<file path="src/rtl/regfile_result_checker_pkg.sv">
// Shared types and constants for the register-file result checker.
//   state_e    : checker FSM state encoding (2 bits)
//   FAIL_NONE  : fail_index value meaning "no mismatch recorded"
//   ERR_MAX    : saturation value of the error counter
//   EXP_*      : expected register contents, one per checked index
package regfile_result_checker_pkg;

  localparam int unsigned IDX_W  = 5;
  localparam int unsigned DATA_W = 32;
  localparam int unsigned ERR_W  = 8;

  typedef enum logic [1:0] {
    ST_IDLE   = 2'd0,
    ST_DELAY  = 2'd1,
    ST_SETTLE = 2'd2,
    ST_DONE   = 2'd3
  } state_e;

  localparam logic [IDX_W-1:0] FAIL_NONE = 5'h1F;
  localparam logic [ERR_W-1:0] ERR_MAX   = 8'hFF;

  localparam logic [DATA_W-1:0] EXP_00 = 32'd65535;
  localparam logic [DATA_W-1:0] EXP_01 = 32'd2147450880;
  localparam logic [DATA_W-1:0] EXP_02 = 32'd2147483647;
  localparam logic [DATA_W-1:0] EXP_03 = 32'd0;
  localparam logic [DATA_W-1:0] EXP_04 = 32'd0;
  localparam logic [DATA_W-1:0] EXP_05 = 32'd0;
  localparam logic [DATA_W-1:0] EXP_06 = 32'd1;
  localparam logic [DATA_W-1:0] EXP_07 = 32'd2;
  localparam logic [DATA_W-1:0] EXP_08 = 32'd3;
  localparam logic [DATA_W-1:0] EXP_09 = 32'd0;
  localparam logic [DATA_W-1:0] EXP_10 = 32'd0;
  localparam logic [DATA_W-1:0] EXP_11 = 32'd0;
  localparam logic [DATA_W-1:0] EXP_12 = 32'h8000_0000;
  localparam logic [DATA_W-1:0] EXP_13 = 32'hFFFF_FFFF;
  localparam logic [DATA_W-1:0] EXP_14 = 32'd0;

endpackage

</file>
<file path="src/rtl/regfile_expected_rom.sv">
// Expected-value table for the checked registers. Swap this file when the
// test program changes.
//   index_i    : checked-entry index (0..31)
//   expected_o : expected 32-bit register contents (0 beyond the table)
module regfile_expected_rom
  import regfile_result_checker_pkg::*;
(
  input  logic [IDX_W-1:0]  index_i,
  output logic [DATA_W-1:0] expected_o
);

  always_comb begin
    expected_o = '0;
    unique case (index_i)
      5'd0:    expected_o = EXP_00;
      5'd1:    expected_o = EXP_01;
      5'd2:    expected_o = EXP_02;
      5'd3:    expected_o = EXP_03;
      5'd4:    expected_o = EXP_04;
      5'd5:    expected_o = EXP_05;
      5'd6:    expected_o = EXP_06;
      5'd7:    expected_o = EXP_07;
      5'd8:    expected_o = EXP_08;
      5'd9:    expected_o = EXP_09;
      5'd10:   expected_o = EXP_10;
      5'd11:   expected_o = EXP_11;
      5'd12:   expected_o = EXP_12;
      5'd13:   expected_o = EXP_13;
      5'd14:   expected_o = EXP_14;
      default: expected_o = '0;
    endcase
  end

endmodule

</file>
<file path="config.mk">
export PLATFORM = asap7
export DESIGN_NAME = regfile_expected_rom
export DESIGN_NICKNAME = d
export VERILOG_FILES = /design/src/rtl/regfile_result_checker_pkg.sv /design/src/rtl/regfile_expected_rom.sv
export SDC_FILE = /design/constraint.sdc
export NUM_CORES = 1
export LEC_CHECK = 0
export BUFFER_PORTS_ARGS = -buffer_cell BUFx4_ASAP7_75t_R
export CAP_MARGIN = 40
export CORE_AREA = 1 1 5.1 5.3
export CORNER = BC
export DETAILED_ROUTE_END_ITERATION = 10
export DIE_AREA = 0 0 6.1 6.3
export GPL_TIMING_DRIVEN = 0
export SYNTH_ARGS = -nofsm -noshare
export SYNTH_HDL_FRONTEND = slang
export SYNTH_SLANG_ARGS = --single-unit
</file>
<file path="constraint.sdc">
# times in ps, capacitances in fF
create_clock -name vclk -period 290
set_clock_uncertainty 10 [all_clocks]
set_input_delay 14.5 -clock vclk [all_inputs]
set_output_delay 14.5 -clock vclk [all_outputs]
set_load 2 [all_outputs]
</file>
; ---- After elaboration in Yosys (flattened, before gate mapping)
; Memories as Yosys holds them, arrays and structs flattened.
; Cells that the tools add are included.
[totals]
ff_bits = 0
latch_bits = 0
ram_bits = 0
mem_bits_ro = 512
input_bits = 5
output_inout_bits = 32
elab_cells = 2
memories = 1
[mem_list]
columns = memory, depth, word_bits, read_ports, rd_clocked_by_memory_dff, wr, line
row1 = (name not given), 16, 32, 1, 0, 0, regfile_expected_rom.sv:14  ; unique case (index_i)
[classes]
add_sub_neg = 0
multipliers = 0
div_mod_pow = 0
magnitude_cmp = 0
n_eq_ne = 0
n_shift = 0
mux = 1
bitwise = 0
n_reduce_logical = 0
[ops]
columns = op, count
row1 = two-way mux 32 bit, 1

; ---- Longest topological paths before layout
; Gate-level depths: netlist of the first run.
; An unclocked memory read counts as a cell.
[depth]
depth_word = 2
depth_mapped = 5

; ---- Worst setup path after synthesis of the first run
; No wires, ideal clock.
[synth_path]
kind = input to output
from = input port index_i[0]
to = output port expected_o[17]
arrival_ps = 120.4
t_required_ps = 265.5
slack_ps = 145.1
stages = 5
path_buffers = 2
cell_sequence = BUFx6f -> NAND2x1 -> OR3x2 -> AOI21x1 -> BUFx2
[synth_via]
elab_chain_cells = 2
[synth_lines]
columns = element, line
row1 = "start, declared", regfile_expected_rom.sv:8  ; input logic [IDX_W-1:0] index_i,
row2 = memory (16 x 32 bit), --
row3 = two-way mux 32 bit, regfile_expected_rom.sv:14
row4 = "end, declared", regfile_expected_rom.sv:9  ; output logic [DATA_W-1:0] expected_o
; Every way passes these cells.

; ---- Worst setup path after layout of the first run
[layout_path]
from = input port index_i[2]
to = output port expected_o[25]
; The elaborated chain is that of the path after synthesis.

==> flow_summary.json, run 1 <==
{
  "clkbuf_count": 0,
  "yosysWarningCount": 1,
  "yosys-top-cells-area": "BUFx2, AOI21x1, BUFx6f, OA211x2, NAND2x1",
  "finalSetupViolations": 0,
  "syn-cell-area_um2": 4.40,
  "min_path_type": "in -> out",
  "critPathRequiredTime_ps": 266,
  "crit_path_end": "expected_o[25]",
  "grt_pass1_wl_um": 172,
  "post-route-min-period_ps": 165,
  "seq_cells": 0,
  "wl_m2_um": 38,
  "routed_wl_um": 110,
  "tightest_slew_ps": 60.7,
  "start_util_pct": 26.8,
  "worst-path-stages": 6,
  "vdd_drop_max_mv": 0.828,
  "die_x_um": 6.10,
  "synth_cell_types": 17,
  "utilization_pct": 53.3,
  "grt_usage_pct": 3.25,
  "period_share_pct": 56.9,
  "dr.pass1.iters": 2,
  "placedCellCount": 115,
  "globalRouteOverflowTotal": 0,
  "area_delta_synth_final_pct": 98.7,
  "path_class": "in -> out",
  "final_cell_mix": "BUFx4, BUFx2, INVx1, AOI21x1",
  "tns_ps": 0,
  "worstSetupStartpoint": "index_i[2]",
  "wl_m4_um": 22,
  "cp.buffers_inverters": 4,
  "yosys.area.top_type": "BUFx2",
  "portBuffers": 34,
  "fmax_ghz": 6.06,
  "drive_above_1_share_pct": 81.2,
  "ctsHoldBuffers": 0,
  "power_density_nw_per_um2": 4110,
  "routed-wl-m3_um": 41,
  "syn_area_per_cell_um2": 0.0863,
  "drt_first_iter_violations": 19,
  "die-area_um2": 38.4,
  "cp_top_family": "buffers and inverters",
  "outcome": "completed",
  "critPathLaunchType": "input pin",
  "die_h_um": 6.30,
  "grt_pass1_vias": 393,
  "grt_max_degree": 16,
  "path_cells": "BUFx4 > INVx1 > OR3x2 > AOI21x1 > BUFx2 > BUFx4",
  "netlist_instances": 51,
  "cpMostUsedCell": "BUFx4",
  "cts-resized-gates": 0,
  "layout.cells.non_filler": 115,
  "insertedDiodeCount": 0,
  "drv_cap": 0,
  "num_vias": 461,
  "min-delay-start": "index_i[4]",
  "regArea_um2": 0,
  "ys_seq_area_share_pct": 0,
  "max_stage_delay_ps": 32,
  "mostFrequentLayoutCell": "BUFx4",
  "hpwlAfterDp_um": 101,
  "crit_fanout": 15,
  "wire_per_inst_um": 0.957,
  "relSlewSlack_pct": 81.0,
  "synth_nets": 56,
  "rsz0062_at_grt": "false",
  "routabilityCongestion": 0.476,
  "crit_path_top_delay_cell": "AOI21x1",
  "cp-end-kind": "primary output",
  "leakage_uw": 0.00640,
  "fp.coreArea_um2": 16.4,
  "std_cell_rows": 15,
  "final_nets": 92,
  "yosys.area.top_type_share_pct": 43.0,
  "drtAntennaViolNets": 0,
  "slew_viol_final": 0,
  "vias_per_cell": 4.01,
  "drc_errors": 0,
  "io_pins": 37,
  "hold_viol": 0,
  "cts_setup_buffers": 0,
  "critPathArrivalTime_ps": 140
}
## power by group
group | internal, µW | switching [µW]
sequential | 0 | 0
clock | 0 | 0
combinational | 21.8 | 14.1
total | 21.8 | 14.1
## Yosys cell counts (2+ instances only)
| cell type | instances |
|---|---|
| OR3x1 | 2 |
| BUFx6f | 2 |
| BUFx2 | 26 |
| OR2x2 | 2 |
| AOI21x1 | 3 |
| INVx1 | 3 |
| NAND2x1 | 2 |
| OA211x2 | 2 |
## per-layer routing
layer / track usage (%) / vias up / share of wire (%)
M1: - / 203 / -
M2: 7.22 / 207 / 35
M3: 5.61 / 39 / 37
M4: 2.29 / 12 / 20
M5: 0.979 / 0 / 5.5
M6: 0 / 0 / 0
M7: 0 / - / 0
## metrics by stage
step                      power [µW]  setup slack, ps  instance area [µm²]  hold WS (ps)
after detailed placement        36.4              124                 8.75          60.3
after CTS                       36.4              124                 8.75          60.4
final                           35.9              125                 8.75          59.9
after global routing            37.4              118                 8.75          61.0
after global placement          36.3              124                 8.75          60.2
after floorplan                 20.6              145                 4.40          24.9
## layout make-up
cell class / count / area [µm²]
buffer: 29 / 2.30
multi-input combinational: 19 / 1.97
inverter: 3 / 0.131
timing repair buffer: 34 / 3.47
fill: 104 / 7.65
tap: 30 / 0.875
## tightest hold or removal path, stage by stage
cell	delay [ps]
BUFx4	16
AOI21x1	6
BUFx4	18
## worst min path at each step
stage / endpoint / cells past startpoint / slack, ps
CTS: expected_o[15] / 3 / 60
global placement: expected_o[15] / 3 / 60
global route: expected_o[15] / 3 / 61
finish: expected_o[15] / 3 / 60
floorplan: expected_o[15] / 1 / 25
detailed placement: expected_o[15] / 3 / 60
## cells by family (layout without fill, tap and decap cells)
kind of cell | Yosys count | count (layout) | synth area share, %
AND/OR/NAND/NOR | 11 | 11 | 22.8
AO/OA/AOI/OAI | 7 | 7 | 17.9
XOR/XNOR | 1 | 1 | 3.97
buffers and inverters | 32 | 66 | 55.3
Power figures use the tool's default switching activity.
==> inputs of run 2 (changes only) <==
--- a/config.mk
+++ b/config.mk
@@ -12,6 +12,7 @@
 export DETAILED_ROUTE_END_ITERATION = 10
 export DIE_AREA = 0 0 6.1 6.3
 export GPL_TIMING_DRIVEN = 0
+export PLACE_DENSITY = 0.66
 export SYNTH_ARGS = -nofsm -noshare
 export SYNTH_HDL_FRONTEND = slang
 export SYNTH_SLANG_ARGS = --single-unit
==> constraint.sdc (replaced) <==
# times in ps, capacitances in fF
create_clock -name vclk -period 150
set_clock_uncertainty 10 [all_clocks]
set_input_delay 7.5 -clock vclk [all_inputs]
set_output_delay 7.5 -clock vclk [all_outputs]
set_load 2 [all_outputs]
==> run 2 against run 1 <==
  * First-iteration DRC count down 53%
  * Critical endpoint is now expected_o[21]
  * Largest power group unchanged
  * Combinational power up 99%
  * Via count up 6.7%
  * Die area unchanged
  * Design area up 3.3%
  * Critical path depth up 1
  * Final cell count up 1.7%
  * Power up 99%
  * Flip-flop and latch count unchanged
  * Worst hold slack worse by 14 ps
  * Sequential share of layout area unchanged
  * Setup slack worse by 110 ps
==> flow_summary.json, run 2 (synthesized netlist as in run 1, its figures left out) <==
{
  "tightest_slew_ps": 16.1,
  "wl_m4_um": 17,
  "fin_ws_ps": 10.3,
  "ctsHoldBuffers": 0,
  "p_clk_share_pct": 0,
  "num_vias": 492,
  "grt_pass1_vias": 436,
  "p_sw_uw": 27.6,
  "drive_above_1_share_pct": 81.6,
  "hold_slack_ps": 46.2,
  "clkbuf_count": 0,
  "drv_cap": 0,
  "hpwlAfterDp_um": 99,
  "wl_m2_um": 31,
  "mostFrequentLayoutCell": "BUFx4",
  "crit_fanout": 15,
  "grt_pass1_wl_um": 176,
  "area_delta_synth_final_pct": 105,
  "fp.coreArea_um2": 16.4,
  "vdd_drop_max_mv": 1.52,
  "fmax_ghz": 7.16,
  "critPathArrivalTime_ps": 122,
  "routabilityCongestion": 0.465,
  "switching_share_pct": 38.6,
  "drt_first_iter_violations": 9,
  "path_class": "in -> out",
  "grt_usage_pct": 3.27,
  "wire_per_inst_um": 0.932,
  "grt_max_degree": 16,
  "critPathLaunchType": "input pin",
  "finalSetupViolations": 0,
  "io_pins": 37,
  "start_util_pct": 26.8,
  "routed-wl-m3_um": 49,
  "drc_errors": 0,
  "die-area_um2": 38.4,
  "rsz0062_at_grt": "false",
  "dr.pass1.iters": 2,
  "hold_viol": 0,
  "pre_cts_slack_ps": -2.04,
  "regArea_um2": 0,
  "relSlewSlack_pct": 95.0,
  "final_cell_mix": "BUFx4, BUFx2, BUFx6f, INVx1, AOI21x1",
  "cts-resized-gates": 0,
  "cp-end-kind": "primary output",
  "std_cell_rows": 15,
  "die_h_um": 6.30,
  "seqPwrFrac_pct": 0,
  "intPower_uw": 44.0,
  "min_path_type": "in -> out",
  "insertedDiodeCount": 0,
  "critPathRequiredTime_ps": 133,
  "layout.cells.non_filler": 117,
  "portBuffers": 34,
  "globalRouteOverflowTotal": 0,
  "die_x_um": 6.10,
  "vias_per_cell": 4.21,
  "outcome": "completed",
  "period_share_pct": 93.1,
  "slew_viol_final": 0,
  "combPwrFrac_pct": 100.0,
  "post-route-min-period_ps": 140,
  "utilization_pct": 55.1,
  "final_nets": 94,
  "seq_cells": 0,
  "power_density_nw_per_um2": 7920,
  "placedCellCount": 115,
  "fill_cells": 108,
  "leakage_uw": 0.00675,
  "power_uw": 71.6,
  "drtAntennaViolNets": 0,
  "routed_wl_um": 109
}
[run 2: worst paths after layout]
| kind | start | cells after the start | end |
|---|---|---|---|
| max | index_i[2] | 7 | expected_o[21] |
| min | index_i[4] | 3 | expected_o[15] |
[run 2: repair_timing]
action / CTS / global route
endpoints found under the setup margin: 14 / 12
cloned: 0 / 0
setup buffers: 1 / 1
hold endpoints to repair: 0 / 0
pin swaps: 1 / 1
[run 2: area by class of cell]
| cell class | instances | area [µm²] | share of cell area, % |
|---|---|---|---|
| timing repair buffer | 36 | 3.76 | 41.6 |
| multi-input combinational | 19 | 1.97 | 21.8 |
| tap | 30 | 0.875 | 9.68 |
| buffer | 29 | 2.30 | 25.5 |
| inverter | 3 | 0.131 | 1.45 |
[run 2: stage by stage]
stage / instance area, µm² / TNS, ps
CTS: 8.89 / 0
finish: 9.04 / 0
detailed placement: 8.75 / -26.0
floorplan: 4.40 / 0
global placement: 8.75 / -14.7
global route: 9.04 / 0
[run 2: power by group through the flow]
stage / registers [µW] / logic (µW) / clock network, µW
final: 0 / 71.6 / 0
after global routing: 0 / 74.5 / 0
after CTS: 0 / 71.4 / 0
after detailed placement: 0 / 70.3 / 0
after global placement: 0 / 70.0 / 0
after floorplan: 0 / 39.9 / 0
[run 2: worst max-delay path: stages]
cell     delay, ps
BUFx4           20
OR2x2           18
OR2x2           17
AOI21x1          9
BUFx6f          17
BUFx2           14
BUFx4           17
[run 2: layer usage]
layer,vias to the layer above,share of wire (%),global-route usage (%)
M1,209,-,-
M2,229,28,6.01
M3,37,45,6.27
M4,17,16,2.06
M5,0,8.3,1.74
M6,0,0,0
M7,-,0,0
